===== src/rtl/reg_file_pkg.sv =====
// Shared definitions for the register-file command sequencer: op codes,
// FSM state encoding and default datapath widths.
package reg_file_pkg;

  localparam int DATA_W_DEF = 8;
  localparam int ADDR_W_DEF = 3;

  localparam logic [2:0] OP_ADD = 3'b000;
  localparam logic [2:0] OP_SUB = 3'b001;
  localparam logic [2:0] OP_AND = 3'b010;
  localparam logic [2:0] OP_OR  = 3'b011;
  localparam logic [2:0] OP_XOR = 3'b100;
  localparam logic [2:0] OP_MOV = 3'b101;
  localparam logic [2:0] OP_LDI = 3'b110;
  localparam logic [2:0] OP_NOP = 3'b111;

  typedef enum logic [1:0] {
    IDLE = 2'd0,
    READ = 2'd1,
    EXEC = 2'd2,
    WB   = 2'd3
  } state_t;

endpackage


===== src/rtl/reg_file_seq_if.sv =====
// Command channel between the command source and the sequencer, including
// the retire status (done/result/flags) returned to the source.
interface reg_file_seq_if #(
  parameter int DATA_W = 8,
  parameter int ADDR_W = 3
);
  // Handshake: a command transfers on a rising edge where cmd_valid and
  // cmd_ready are both 1; the source holds all cmd_* fields stable while
  // cmd_valid=1 and cmd_ready=0, and may drop cmd_valid only after transfer.
  logic              cmd_valid;
  logic              cmd_ready;
  logic [2:0]        cmd_op;
  logic [ADDR_W-1:0] cmd_rd;
  logic [ADDR_W-1:0] cmd_rs1;
  logic [ADDR_W-1:0] cmd_rs2;
  logic [DATA_W-1:0] cmd_imm;
  logic              done;
  logic [DATA_W-1:0] result;
  logic              flag_z;
  logic              flag_c;

  modport master (
    output cmd_valid, cmd_op, cmd_rd, cmd_rs1, cmd_rs2, cmd_imm,
    input  cmd_ready, done, result, flag_z, flag_c
  );

  modport slave (
    input  cmd_valid, cmd_op, cmd_rd, cmd_rs1, cmd_rs2, cmd_imm,
    output cmd_ready, done, result, flag_z, flag_c
  );

endinterface


===== src/rtl/reg_file_alu.sv =====
// Combinational ALU for the sequencer's EXEC step; the top bit of value is
// the carry (ADD) or borrow (SUB), zero for all other operations.
module reg_file_alu
  import reg_file_pkg::*;
#(
  parameter int DATA_W = DATA_W_DEF
) (
  input  logic [2:0]        op,
  input  logic [DATA_W-1:0] a,
  input  logic [DATA_W-1:0] b,
  input  logic [DATA_W-1:0] imm,
  output logic [DATA_W:0]   value
);

  always_comb begin
    value = '0;
    case (op)
      OP_ADD:  value = {1'b0, a} + {1'b0, b};
      OP_SUB:  value = {(a < b), a - b};
      OP_AND:  value = {1'b0, a & b};
      OP_OR:   value = {1'b0, a | b};
      OP_XOR:  value = {1'b0, a ^ b};
      OP_MOV:  value = {1'b0, a};
      OP_LDI:  value = {1'b0, imm};
      default: value = '0;
    endcase
  end

endmodule


===== src/rtl/reg_file_seq.sv =====
// Sequencer running one register-to-register command at a time as
// READ -> EXEC -> WB, sharing the register file write port with debug writes.
module reg_file_seq
  import reg_file_pkg::*;
#(
  parameter int DATA_W = DATA_W_DEF,
  parameter int ADDR_W = ADDR_W_DEF
) (
  input  logic              clk,
  input  logic              rst,
  reg_file_seq_if.slave     cmd,
  input  logic              dbg_req,
  input  logic [ADDR_W-1:0] dbg_addr,
  input  logic [DATA_W-1:0] dbg_data,
  output logic              dbg_gnt,
  output logic              rf_we,
  output logic [ADDR_W-1:0] rf_wr_addr,
  output logic [DATA_W-1:0] rf_wr_data,
  output logic [ADDR_W-1:0] rf_rd_addr1,
  output logic [ADDR_W-1:0] rf_rd_addr2,
  input  logic [DATA_W-1:0] rf_rd_data1,
  input  logic [DATA_W-1:0] rf_rd_data2,
  output state_t            seq_state
);

  state_t            state;
  logic [2:0]        op_q;
  logic [ADDR_W-1:0] rd_q;
  logic [ADDR_W-1:0] rs1_q;
  logic [ADDR_W-1:0] rs2_q;
  logic [DATA_W-1:0] imm_q;
  logic [DATA_W-1:0] a_q;
  logic [DATA_W-1:0] b_q;
  logic [DATA_W:0]   exec_q;
  logic [DATA_W:0]   alu_value;
  logic              done_q;
  logic [DATA_W-1:0] result_q;
  logic              flag_z_q;
  logic              flag_c_q;
  logic              seq_we;

  reg_file_alu #(.DATA_W(DATA_W)) u_alu (
    .op    (op_q),
    .a     (a_q),
    .b     (b_q),
    .imm   (imm_q),
    .value (alu_value)
  );

  assign cmd.cmd_ready = (state == IDLE) & ~rst;
  assign cmd.done      = done_q;
  assign cmd.result    = result_q;
  assign cmd.flag_z    = flag_z_q;
  assign cmd.flag_c    = flag_c_q;
  assign seq_state     = state;
  assign rf_rd_addr1   = rs1_q;
  assign rf_rd_addr2   = rs2_q;

  // The sequencer owns the write port in WB (even for NOP); debug waits there.
  assign dbg_gnt = dbg_req & (state != WB) & ~rst;
  assign seq_we  = (state == WB) & (op_q != OP_NOP) & ~rst;

  always_comb begin
    rf_we      = 1'b0;
    rf_wr_addr = rd_q;
    rf_wr_data = exec_q[DATA_W-1:0];
    if (seq_we) begin
      rf_we = 1'b1;
    end else if (dbg_gnt) begin
      rf_we      = 1'b1;
      rf_wr_addr = dbg_addr;
      rf_wr_data = dbg_data;
    end
  end

  always_ff @(posedge clk) begin
    if (rst) begin
      state    <= IDLE;
      op_q     <= OP_NOP;
      rd_q     <= '0;
      rs1_q    <= '0;
      rs2_q    <= '0;
      imm_q    <= '0;
      a_q      <= '0;
      b_q      <= '0;
      exec_q   <= '0;
      done_q   <= 1'b0;
      result_q <= '0;
      flag_z_q <= 1'b0;
      flag_c_q <= 1'b0;
    end else begin
      done_q <= 1'b0;
      case (state)
        IDLE: begin
          if (cmd.cmd_valid && cmd.cmd_ready) begin
            op_q  <= cmd.cmd_op;
            rd_q  <= cmd.cmd_rd;
            rs1_q <= cmd.cmd_rs1;
            rs2_q <= cmd.cmd_rs2;
            imm_q <= cmd.cmd_imm;
            state <= READ;
          end
        end
        READ: begin
          // A same-cycle debug write lands after this edge, so the old value is captured.
          a_q   <= rf_rd_data1;
          b_q   <= rf_rd_data2;
          state <= EXEC;
        end
        EXEC: begin
          exec_q <= alu_value;
          done_q <= 1'b1;
          state  <= WB;
        end
        WB: begin
          if (op_q != OP_NOP) begin
            result_q <= exec_q[DATA_W-1:0];
            flag_z_q <= (exec_q[DATA_W-1:0] == '0);
            flag_c_q <= exec_q[DATA_W];
          end
          state <= IDLE;
        end
        default: state <= IDLE;
      endcase
    end
  end

endmodule


===== src/flat_wrapper.sv =====
// flat-port wrapper written by rule: the top's interface ports become plain ports
module reg_file_seq_flat import reg_file_pkg::*;
#(
  parameter int DATA_W = DATA_W_DEF,
  parameter int ADDR_W = ADDR_W_DEF
)
  (clk, rst, dbg_req, dbg_addr, dbg_data, dbg_gnt, rf_we, rf_wr_addr, rf_wr_data, rf_rd_addr1, rf_rd_addr2, rf_rd_data1, rf_rd_data2, seq_state, cmd_cmd_valid, cmd_cmd_op, cmd_cmd_rd, cmd_cmd_rs1, cmd_cmd_rs2, cmd_cmd_imm, cmd_cmd_ready, cmd_done, cmd_result, cmd_flag_z, cmd_flag_c);
  reg_file_seq_if #(.DATA_W(DATA_W), .ADDR_W(ADDR_W)) cmd_i ();
  input  logic clk;
  input  logic rst;
  input  logic dbg_req;
  input  logic [ADDR_W-1:0] dbg_addr;
  input  logic [DATA_W-1:0] dbg_data;
  output logic dbg_gnt;
  output logic rf_we;
  output logic [ADDR_W-1:0] rf_wr_addr;
  output logic [DATA_W-1:0] rf_wr_data;
  output logic [ADDR_W-1:0] rf_rd_addr1;
  output logic [ADDR_W-1:0] rf_rd_addr2;
  input  logic [DATA_W-1:0] rf_rd_data1;
  input  logic [DATA_W-1:0] rf_rd_data2;
  output state_t seq_state;
  input wire logic [$bits(cmd_i.cmd_valid)-1:0] cmd_cmd_valid;
  input wire logic [$bits(cmd_i.cmd_op)-1:0] cmd_cmd_op;
  input wire logic [$bits(cmd_i.cmd_rd)-1:0] cmd_cmd_rd;
  input wire logic [$bits(cmd_i.cmd_rs1)-1:0] cmd_cmd_rs1;
  input wire logic [$bits(cmd_i.cmd_rs2)-1:0] cmd_cmd_rs2;
  input wire logic [$bits(cmd_i.cmd_imm)-1:0] cmd_cmd_imm;
  output wire logic [$bits(cmd_i.cmd_ready)-1:0] cmd_cmd_ready;
  output wire logic [$bits(cmd_i.done)-1:0] cmd_done;
  output wire logic [$bits(cmd_i.result)-1:0] cmd_result;
  output wire logic [$bits(cmd_i.flag_z)-1:0] cmd_flag_z;
  output wire logic [$bits(cmd_i.flag_c)-1:0] cmd_flag_c;
  assign cmd_i.cmd_valid = cmd_cmd_valid;
  assign cmd_i.cmd_op = cmd_cmd_op;
  assign cmd_i.cmd_rd = cmd_cmd_rd;
  assign cmd_i.cmd_rs1 = cmd_cmd_rs1;
  assign cmd_i.cmd_rs2 = cmd_cmd_rs2;
  assign cmd_i.cmd_imm = cmd_cmd_imm;
  assign cmd_cmd_ready = cmd_i.cmd_ready;
  assign cmd_done = cmd_i.done;
  assign cmd_result = cmd_i.result;
  assign cmd_flag_z = cmd_i.flag_z;
  assign cmd_flag_c = cmd_i.flag_c;
  reg_file_seq #(.DATA_W(DATA_W), .ADDR_W(ADDR_W)) u_core (.clk(clk), .rst(rst), .cmd(cmd_i), .dbg_req(dbg_req), .dbg_addr(dbg_addr), .dbg_data(dbg_data), .dbg_gnt(dbg_gnt), .rf_we(rf_we), .rf_wr_addr(rf_wr_addr), .rf_wr_data(rf_wr_data), .rf_rd_addr1(rf_rd_addr1), .rf_rd_addr2(rf_rd_addr2), .rf_rd_data1(rf_rd_data1), .rf_rd_data2(rf_rd_data2), .seq_state(seq_state));
endmodule

===== config.mk =====
export PLATFORM = asap7
export DESIGN_NAME = reg_file_seq_flat
export DESIGN_NICKNAME = d
export VERILOG_FILES = /design/src/rtl/reg_file_pkg.sv /design/src/rtl/reg_file_seq_if.sv /design/src/rtl/reg_file_alu.sv /design/src/rtl/reg_file_seq.sv /design/src/flat_wrapper.sv
export SDC_FILE = /design/constraint.sdc
export NUM_CORES = 1
export LEC_CHECK = 0
export BUFFER_PORTS_ARGS = -buffer_cell BUFx2_ASAP7_75t_R
export CAP_MARGIN = 10
export CELL_PAD_IN_SITES_DETAIL_PLACEMENT = 1
export CELL_PAD_IN_SITES_GLOBAL_PLACEMENT = 1
export CORE_MARGIN = 1.5
export CORE_UTILIZATION = 47
export CORNER = WC
export DETAILED_ROUTE_END_ITERATION = 8
export PLACE_DENSITY = 0.95
export SLEW_MARGIN = 20
export SYNTH_ARGS = -nofsm -noshare
export SYNTH_HDL_FRONTEND = slang
export SYNTH_SLANG_ARGS = --single-unit

===== constraint.sdc =====
# times in ps, capacitances in fF
create_clock -name clk -period 1290 [get_ports clk]
set_input_delay 193.5 -clock clk [delete_from_list [all_inputs] [get_ports clk]]
set_output_delay 193.5 -clock clk [all_outputs]
set_load 1 [all_outputs]

After elaboration in Yosys (flattened, before gate mapping):

Cells that the tools add are included.
W data, S select, Z words.

* RAM bits: 0
* output and inout port bits: 33
* memory bits (read-only): 0
* bits in latches: 0
* bits in registers: 58
* memories: 0
* bits of input ports: 51

* div/mod/pow operators: 0
* $lt $le $gt $ge: 1
* shifts and indexed selects: 0
* eq/ne operators: 12
* $mul: 0
* bitwise logic cells: 9
* mux-type cells: 10
* reductions and logical operators: 6
* add/subtract/negate cells: 2

Operators with widths (count)
* $pmux W9 S7: 1
* $mux W8: 2
* $add A8 B8 Y9: 1
* $eq A3 B3 Y1 const B: 3
* $and A8 B8 Y8: 1
* $logic_not A8 Y1: 1
* $lt A8 B8 Y1: 1
* $or A8 B8 Y8: 1
* $pmux W2 S4: 1
* $sub A8 B8 Y8: 1
* $xor A8 B8 Y8: 1
* $eq A3 B2 Y1 const B: 2
* $mux W3: 2
* $and A1 B1 Y1: 5
* $eq A2 B2 Y1 const B: 2
* $ne A2 B2 Y1 const B: 2
* $reduce_and A2 Y1: 2
* $eq A3 B1 Y1 const B: 1
* $logic_not A3 Y1: 1
* $mux W1: 3
* $ne A3 B3 Y1 const B: 1
* $eq A2 B1 Y1 const B: 1
* $logic_not A2 Y1: 1
* $mux W2: 1
* 2 further kinds: 2

Logic depth before layout (Yosys ltp):

Gate-level depths: netlist of run 1.

* word-level depth: 5
* depth in mapped cells: 11

Cells and area by module:

From an unflattened synthesis of run 1, not the netlist that was laid out.

* cells, all modules: 522
* area, all modules: 60.405 um^2

By module, submodules not included
* reg_file_seq: seq. area each 16.913 um^2, cells an instance 356, instances 1, area an instance 43.055 um^2
* reg_file_alu: seq. area each 0.000 um^2, cells an instance 166, instances 1, area an instance 17.350 um^2

Worst setup path before layout of run 1:

No wires, ideal clock.

* path type: input -> output
* from: input rst
* to: output rf_wr_data[3]
* buffers on the path: 3
* cell stages on the path: 7
* data arrival time: 446.2 ps
* slack: 650.3 ps
* cells stage by stage: INVx1 -> BUFx2 -> OA211x2 -> BUFx2 -> BUFx2 -> NOR2x1 -> AO21x1

* longest elaborated chain between the ends: 4

Ends and longest elaborated chain
* start, declared: line flat_wrapper.sv:10 `input logic rst;`
* $not A1 Y1 (*): line reg_file_seq.sv:60, reg_file_seq.sv:61
* $and A1 B1 Y1: line reg_file_seq.sv:60 `assign dbg_gnt = dbg_req & (state != WB) & ~rst;`
* $mux W8: line reg_file_seq.sv:69 `end else if (dbg_gnt) begin`
* $mux W8 (*): line reg_file_seq.sv:67 `if (seq_we) begin`
* end, declared: line flat_wrapper.sv:17 `output logic [DATA_W-1:0] rf_wr_data;`

Every way passes the cells marked *; elsewhere a longest branch is shown, timed or not.

Final worst setup path of run 1:

* from: input rst
* to: output rf_wr_data[2]

The elaborated chain is that of the path after synthesis.

==> results of run 1 <==
-- where the power goes --
part	total, uW	leakage [uW]	switching (uW)	internal [uW]
Sequential	52.8	0.160	5.58	47.0
Clock	36.6	0.0347	14.8	21.7
Combinational	33.8	0.574	15.1	18.1
Total	123	0.769	35.5	86.9
-- flip-flops by register name, indices dropped and copies added, names as in the netlist, 2 cells and up --
signal	cells
u_core.exec_q	9
u_core.rf_rd_addr2	3
u_core.rd_q	3
u_core.b_q	8
u_core.a_q	8
u_core.op_q	3
u_core.imm_q	8
u_core.cmd.result	8
u_core.seq_state	2
u_core.rf_rd_addr1	3
-- worst max-delay path, delay by kind of cell --
family / cells / cell delay [ps]
buf+inv: 3 / 155
compound gates: 2 / 147
simple gates: 1 / 30
-- cells in the final DEF, fill, tap and decap left out, types with 6 or more instances in the layout --
cell type | Yosys | layout
AND2x2 | 8 | 8
AND3x1 | 6 | 6
AO21x1 | 57 | 57
BUFx2 | 64 | 87
BUFx4 | 0 | 9
DFFHQNx1 | 58 | 58
INVx1 | 39 | 39
NAND2x1 | 27 | 27
NOR2x1 | 14 | 14
OA211x2 | 46 | 46
OA21x2 | 41 | 41
OAI21x1 | 16 | 16
OR3x1 | 21 | 21
XOR2x2 | 8 | 8
-- stage by stage --
step	worst slack [ps]	instance area, um2	util
after floorplan	650	57.0	-
after detailed placement	558	60.3	0.509
final	558	62.2	0.525
after CTS	558	62.2	0.525
after global placement	572	60.3	0.509
after global routing	541	62.2	0.525
-- kinds of logic (layout without fill, tap and decap cells) --
group,Yosys count,after routing,synth area share
AOI/OAI and AO/OA,189,189,0.370
xor gates and xnor gates,12,12,0.0338
adders and majority gates,8,8,0.0223
buffers and inverters,112,144,0.128
DFF,58,58,0.297
and+or+nand+nor,92,92,0.149
-- how the worst min path moves through the flow --
stage / to / slack [ps] / cells after the start
2_1_floorplan: u_core.imm_q[1]$_SDFFE_PP0P_ / 96 / 2
3_3_place_gp: u_core.imm_q[1]$_SDFFE_PP0P_ / 102 / 2
3_5_place_dp: u_core.imm_q[1]$_SDFFE_PP0P_ / 102 / 2
4_1_cts: u_core.imm_q[1]$_SDFFE_PP0P_ / 102 / 2
5_1_grt: u_core.imm_q[6]$_SDFFE_PP0P_ / 107 / 2
6_report: u_core.imm_q[1]$_SDFFE_PP0P_ / 102 / 2
-- layout make-up --
cell class,count,area share
Clock buffer,15,0.0312
Inverter,44,0.0328
Multi-Input combinational cell,301,0.527
Sequential cell,58,0.272
Tap cell,80,0.0375
Timing Repair Buffer,85,0.0996
-- layer usage --
layer	wire length [um]	GRT usage	up-vias
M1	-	-	1677
M2	497	0.185	2305
M3	625	0.160	283
M4	145	0.0224	81
M5	82	0.0347	2
M6	0	0	0
M7	0	0	-
==> flow_summary.ini, run 1 <==
[worst_setup_path]
crit_path_end_kind = output pin
crit_chain = BUFx2 > INVx1 > OA211x2 > NOR2x1 > AO21x1 > BUFx2
critPathKind = in -> out
worstReg2RegEnd = u_core.exec_q[7]$_SDFFE_PP0P_
crit_path_start = rst
slowest_delay_ps = 117
crit_path_start_kind = primary input
worst_path_most_repeated_cell = BUFx2
reg2reg_from = u_core.b_q[1]$_SDFFE_PP0P_
cp_slowest_cell = OA211x2
r2r_slack_ps = 707
path_max_fanout = 24
r2r_cells = 10
crit_end = rf_wr_data[2]
arrival_ps = 539
worstPathRequired_ps = 1097

[finish]
drive_gt1_frac = 0.451
register_area_um2 = 16.9
antenna_cells = 0
fillCellCount = 831
area_growth_pct = 9.16
finalNetCount = 553
multi_input_area_um2 = 32.8
instances_no_fill = 583

[hold_path]
hold_path_class = reg -> reg
hp-start = u_core.imm_q[1]$_SDFFE_PP0P_

[synth]
synthTopCellsByArea = DFFHQNx1 (30%), OA211x2 (9.4%), AO21x1 (8.8%), BUFx2 (8.2%), OA21x2 (7.3%)
synthFlopType = DFFHQNx1
yosysTopAreaCellShare = 0.297
postSynthAreaPerCell_um2 = 0.121
yosysTopAreaCell = DFFHQNx1
synthCells = 471
yosys_warnings = 1
synthArstFlopShare = 0
ys_ff_latch = 58
syn-cell-area_um2 = 57.0
ys_seq_area_frac = 0.297
synth_nets = 525
synth_common_cells = BUFx2 (64), DFFHQNx1 (58), AO21x1 (57)
ys_types = 40
synth.most_common_cell = BUFx2

[cts]
root_buffer = BUFx4
hold_buffers = 0
clkSinkCount = 58
htreeDepth = 3
clkTransAtPathRegs_ps = 30
cts_tree = built
ctsLongestPathBuffers = 2
numCtsBuffers = 9
postCtsSetupBuffers = 0
clkLatencyLatePin_ps = 91
ctsResizeCount = 0

[route]
vias_per_cell = 7.46
vias = 4348
finalWirelength_um = 1350
ant_nets = 0
drt_pre_antenna_iters = 4
wl_per_cell_um = 2.32
drtIter0Drc = 115
drc = 0

[sta]
fmax_ghz = 1.37
holdWs_ps = 102
setup_viol = 0
layout_worst_path_cycle_share = 0.568
hold_viol_final = 0
rsz0062_at_grt = no
worst_slew_pin_slew_ps = 243
setup_tns_ps = 0
skew_ps = 6.64
relSlewSlack = 0.242
slew_viol_final = 0
layout_min_cycle_time_ps = 732

[floorplanning]
die_area_um2 = 196
num_io_pins = 84
dieWidth_um = 14.0
die_h_um = 14.0
initial_core_util = 0.481
num_rows = 40
core-area_um2 = 118

[global_route]
grt_pass1_vias = 4000
grt_pass1_wl_um = 2070
track_usage = 0.0823
grt_max_degree = 38
overflow = 0

[job]
cap_violations = 0

[placement]
hpwl_um = 1040
io_buffers = 83
gp_congestion = 0.558
placedCellCount = 568

[run_status]
outcome = finished, final reports clean

[pwr]
total_power_uw = 123
peakVddDrop_uv = 1050
p_leak_uw = 0.769
p_per_area_nw_per_um2 = 1980
Power figures use the tool's default switching activity.
==> inputs of run 2 (changes only) <==
Settings changed: CORE_UTILIZATION 47 to 44, PLACE_DENSITY 0.95 to 0.92.
Clock period 1290 ps to 710 ps, I/O delays scaled along.
==> flow_summary.ini, run 2 (synthesis results as in run 1) <==
[floorplanning]
dieWidth_um = 14.4
num_rows = 41
num_io_pins = 84
die_area_um2 = 207
die_h_um = 14.4
core-area_um2 = 126
initial_core_util = 0.454

[finish]
fillCellCount = 889
final_area_um2 = 62.8
area_growth_pct = 10.2
drive_gt1_frac = 0.455
finalNetCount = 555
largest_reg_flops = 9
final_cell_mix = BUFx2 (88), DFFHQNx1 (58), AO21x1 (57)
antenna_cells = 0
final_common_cell = BUFx2
regMostFlops = u_core.exec_q

[worst_setup_path]
critPathKind = reg -> out
path_max_fanout = 20
arrival_ps = 506
worstPathRequired_ps = 604
crit_path_start = u_core.op_q[2]$_SDFFE_PP1P_
crit_path_end_kind = output pin
reg2reg_from = u_core.b_q[1]$_SDFFE_PP0P_
r2r_slack_ps = 128
crit_path_start_kind = flip-flop
worstReg2RegEnd = u_core.exec_q[7]$_SDFFE_PP0P_
r2r_cells = 10

[placement]
gp_congestion = 0.601
hpwl_um = 1050
io_buffers = 83
placed_area_um2 = 60.5

[pwr]
p_leak_uw = 0.780
p_int_uw = 167
p_per_area_nw_per_um2 = 3720
total_power_uw = 234
p_seq_frac = 0.408
switching_share = 0.281
power_frac_comb = 0.263
p_clk_frac = 0.329
p_switching_uw = 65.6
peakVddDrop_uv = 1510

[cts]
ctsResizeCount = 0
postCtsSetupBuffers = 0
cts_tree = built
clkSinkCount = 58
numCtsBuffers = 9
clkTransAtPathRegs_ps = 30
hold_buffers = 0
clkLatencyLatePin_ps = 91
htreeDepth = 3
root_buffer = BUFx4
ctsLongestPathBuffers = 2

[hold_path]
whs_endpoint = u_core.rd_q[0]$_SDFFE_PP0P_
hold_depth = 2
hp-start = cmd_cmd_rd[0]
hold_path_class = in -> reg

[route]
finalWirelength_um = 1370
ant_nets = 0
routedLengthm2_um = 500
wl_per_cell_um = 2.34
drtIter0Drc = 190
drc = 0
dr_wl_m4_um = 152
drt_pre_antenna_iters = 4
vias = 4377
vias_per_cell = 7.44
top_layer_used = M5
wl_m3_um = 653

[run_status]
outcome = finished, final reports clean

[global_route]
track_usage = 0.0799
grt_max_degree = 32
grt_pass1_vias = 4160
overflow = 0
grt_pass1_wl_um = 2150

[sta]
holdWs_ps = 49.7
worst_slew_pin_slew_ps = 226
setup_viol = 0
layout_worst_path_cycle_share = 0.863
relSlewSlack = 0.294
fmax_ghz = 1.63
rsz0062_at_grt = no
layout_min_cycle_time_ps = 612
hold_viol_final = 0
skew_ps = 5.51
slew_viol_final = 0
setup_tns_ps = 0

[job]
cap_violations = 0
run 2: cell types whose count changed in the layout (fill, tap and decap cells not counted):
| cell | change |
|---|---|
| BUFx4f | -2 |
| BUFx10 | +3 |
| INVx3 | +1 |
| BUFx2 | +1 |
run 2: how the worst max path moves through the flow:
stage	to	slack (ps)	depth (start not counted)
2_1_floorplan	u_core.exec_q[7]$_SDFFE_PP0P_	171	10
3_3_place_gp	rf_wr_addr[2]	148	6
3_5_place_dp	rf_wr_addr[0]	126	6
4_1_cts	rf_we	97	4
5_1_grt	rf_we	73	4
6_report	rf_we	98	4
run 2: final cells by class:
cell class | instances | area, um2 | share of cell area
Clock inverter | 1 | 0.0729 | 0.00116
Inverter | 44 | 2.04 | 0.0325
Clock buffer | 15 | 2.25 | 0.0358
Multi-Input combinational cell | 301 | 32.8 | 0.522
Sequential cell | 58 | 16.9 | 0.269
Timing Repair Buffer | 87 | 6.34 | 0.101
Tap cell | 82 | 2.39 | 0.0381
run 2: metrics by stage:
stage | setup WS [ps] | util | std cells
4_1_cts | 96.9 | 0.500 | 588
3_3_place_gp | 148 | 0.482 | 572
5_1_grt | 73.3 | 0.500 | 588
6_report | 97.5 | 0.500 | 588
3_5_place_dp | 126 | 0.482 | 572
2_1_floorplan | 171 | - | 471
run 2: layer usage:
metal / vias up / GRT usage
M1: 1682 / -
M2: 2330 / 0.176
M3: 293 / 0.157
M4: 72 / 0.0270
M5: 0 / 0.0303
M6: 0 / 0
M7: - / 0
run 2: worst max-delay path, stage by stage (launching register included):
cell and delay (ps):
DFFHQNx1 174, OR2x2 78, OA21x2 85, AO21x1 47, BUFx2 28
run 2: power by group through the flow:
stage                     clock (uW)  combinational, uW  sequential [uW]
after global placement             0               59.9             97.8
after floorplan                    0               57.9             92.4
after detailed placement           0               61.1             98.0
final                           76.7               61.5             95.3
after global routing            80.5               64.3             95.8
after CTS                       77.6               61.5             95.3
==> inputs of run 3 (changes only) <==
Settings changed: PLACE_DENSITY 0.92 to 0.9.
==> flow_summary.ini, run 3 (synthesis results as in run 1) <==
[run_status]
outcome = finished, final reports clean

[route]
wl_per_cell_um = 2.32
ant_nets = 0
finalWirelength_um = 1370
drc = 0
vias = 4334
drt_pre_antenna_iters = 4
drtIter0Drc = 153
vias_per_cell = 7.36

[cts]
htreeDepth = 3
ctsLongestPathBuffers = 2
root_buffer = BUFx4
ctsResizeCount = 0
clkSinkCount = 58
numCtsBuffers = 9
clkTransAtPathRegs_ps = 31
cts_tree = built
clkLatencyLatePin_ps = 90
postCtsSetupBuffers = 0
hold_buffers = 0

[global_route]
grt_pass1_wl_um = 2160
grt_pass1_vias = 4254
track_usage = 0.0798
grt_max_degree = 32
overflow = 0

[floorplanning]
initial_core_util = 0.454
dieWidth_um = 14.4
num_io_pins = 84
core-area_um2 = 126
die_h_um = 14.4
die_area_um2 = 207
num_rows = 41

[finish]
finalNetCount = 556
final_cell_mix = BUFx2 (90), DFFHQNx1 (58), AO21x1 (57)
largest_reg_flops = 9
antenna_cells = 0
final_area_um2 = 62.1
final_common_cell = BUFx2
regMostFlops = u_core.exec_q
drive_gt1_frac = 0.456
area_growth_pct = 9.06

[pwr]
switching_share = 0.306
p_leak_uw = 0.763
p_per_area_nw_per_um2 = 3420
p_switching_uw = 65.1
p_clk_frac = 0.262
p_int_uw = 147
peakVddDrop_uv = 1310
p_seq_frac = 0.449
power_frac_comb = 0.290

[worst_setup_path]
critPathKind = reg -> out
path_max_fanout = 20
r2r_slack_ps = 139
crit_path_end_kind = output pin
worstReg2RegEnd = u_core.exec_q[7]$_SDFFE_PP0P_
cp_slowest_cell = DFFHQNx1
crit_path_start = u_core.op_q[2]$_SDFFE_PP1P_
reg2reg_from = u_core.b_q[1]$_SDFFE_PP0P_
arrival_ps = 506
slowest_delay_ps = 174
crit_path_start_kind = flip-flop
r2r_cells = 10
crit_end = rf_we
worstPathRequired_ps = 604
crit_chain = OR2x2 > OA21x2 > AO21x1 > BUFx2

[sta]
hold_viol_final = 0
layout_min_cycle_time_ps = 613
rsz0062_at_grt = no
slew_viol_final = 0
relSlewSlack = 0.284
skew_ps = 5.58
setup_tns_ps = 0
fmax_ghz = 1.63
setup_viol = 0
worst_slew_pin_slew_ps = 229
layout_worst_path_cycle_share = 0.863

[placement]
hpwl_um = 1080
placed_area_um2 = 60.5
io_buffers = 83
gp_congestion = 0.601

[job]
cap_violations = 0

[hold_path]
hold_path_class = in -> reg
## run 3: cell types whose count changed in the layout (fill, tap and decap cells not counted), sizes merged
| cell | before | now |
|---|---|---|
| BUF | 102 | 103 |
## run 3: power by group through the flow
stage | clock (uW) | sequential (uW) | combinational [uW]
after detailed placement | 0 | 98.1 | 61.5
after global placement | 0 | 97.9 | 60.0
final | 55.6 | 95.4 | 61.6
after CTS | 56.0 | 95.4 | 61.7
after global routing | 58.6 | 96.0 | 64.6
after floorplan | 0 | 92.4 | 57.9
## run 3: layout make-up
type                            instances  area (um2)
Clock inverter                          1      0.0729
Clock buffer                           15        1.53
Timing Repair Buffer                   88        6.42
Sequential cell                        58        16.9
Multi-Input combinational cell        301        32.8
Fill cell                             901        63.4
Tap cell                               82        2.39
Inverter                               44        2.04
## run 3: worst min path at each step
| stage | from | to | slack (ps) | cells past startpoint |
|---|---|---|---|---|
| 6_report | cmd_cmd_rs2[1] | u_core.rf_rd_addr2[1]$_SDFFE_PP0P_ | 50 | 2 |
| 5_1_grt | cmd_cmd_rs2[1] | u_core.rf_rd_addr2[1]$_SDFFE_PP0P_ | 44 | 2 |
| 4_1_cts | cmd_cmd_imm[5] | u_core.imm_q[5]$_SDFFE_PP0P_ | 49 | 2 |
| 3_5_place_dp | u_core.imm_q[1]$_SDFFE_PP0P_ | u_core.imm_q[1]$_SDFFE_PP0P_ | 103 | 2 |
| 3_3_place_gp | u_core.imm_q[6]$_SDFFE_PP0P_ | u_core.imm_q[6]$_SDFFE_PP0P_ | 102 | 2 |
| 2_1_floorplan | u_core.imm_q[1]$_SDFFE_PP0P_ | u_core.imm_q[1]$_SDFFE_PP0P_ | 96 | 2 |
## run 3: worst max-delay path: cells and delay by family, from the launching register on
kind,cells,cell delay (ps)
AOI/OAI and AO/OA,2,133
buffers and inverters,1,28
DFF,1,174
and+or+nand+nor,1,79
## run 3: layer usage
layer | GRT usage | vias to the layer above | wire length, um
M1 | - | 1684 | -
M2 | 0.171 | 2332 | 508
M3 | 0.159 | 254 | 650
M4 | 0.0275 | 64 | 133
M5 | 0.0327 | 0 | 77
M6 | 0 | 0 | 0
M7 | 0 | - | 0
## run 3: metrics by stage
stage               hold WS, ps  power, uW   util  instances  setup slack [ps]
global route               43.9        219  0.495        589              76.3
CTS                        49.2        213  0.495        589              98.1
detailed placement          103        160  0.482        573               138
global placement            102        158  0.482        573               150
finish                     49.7        213  0.495        589              97.1
floorplan                  96.4        150      -        471               171
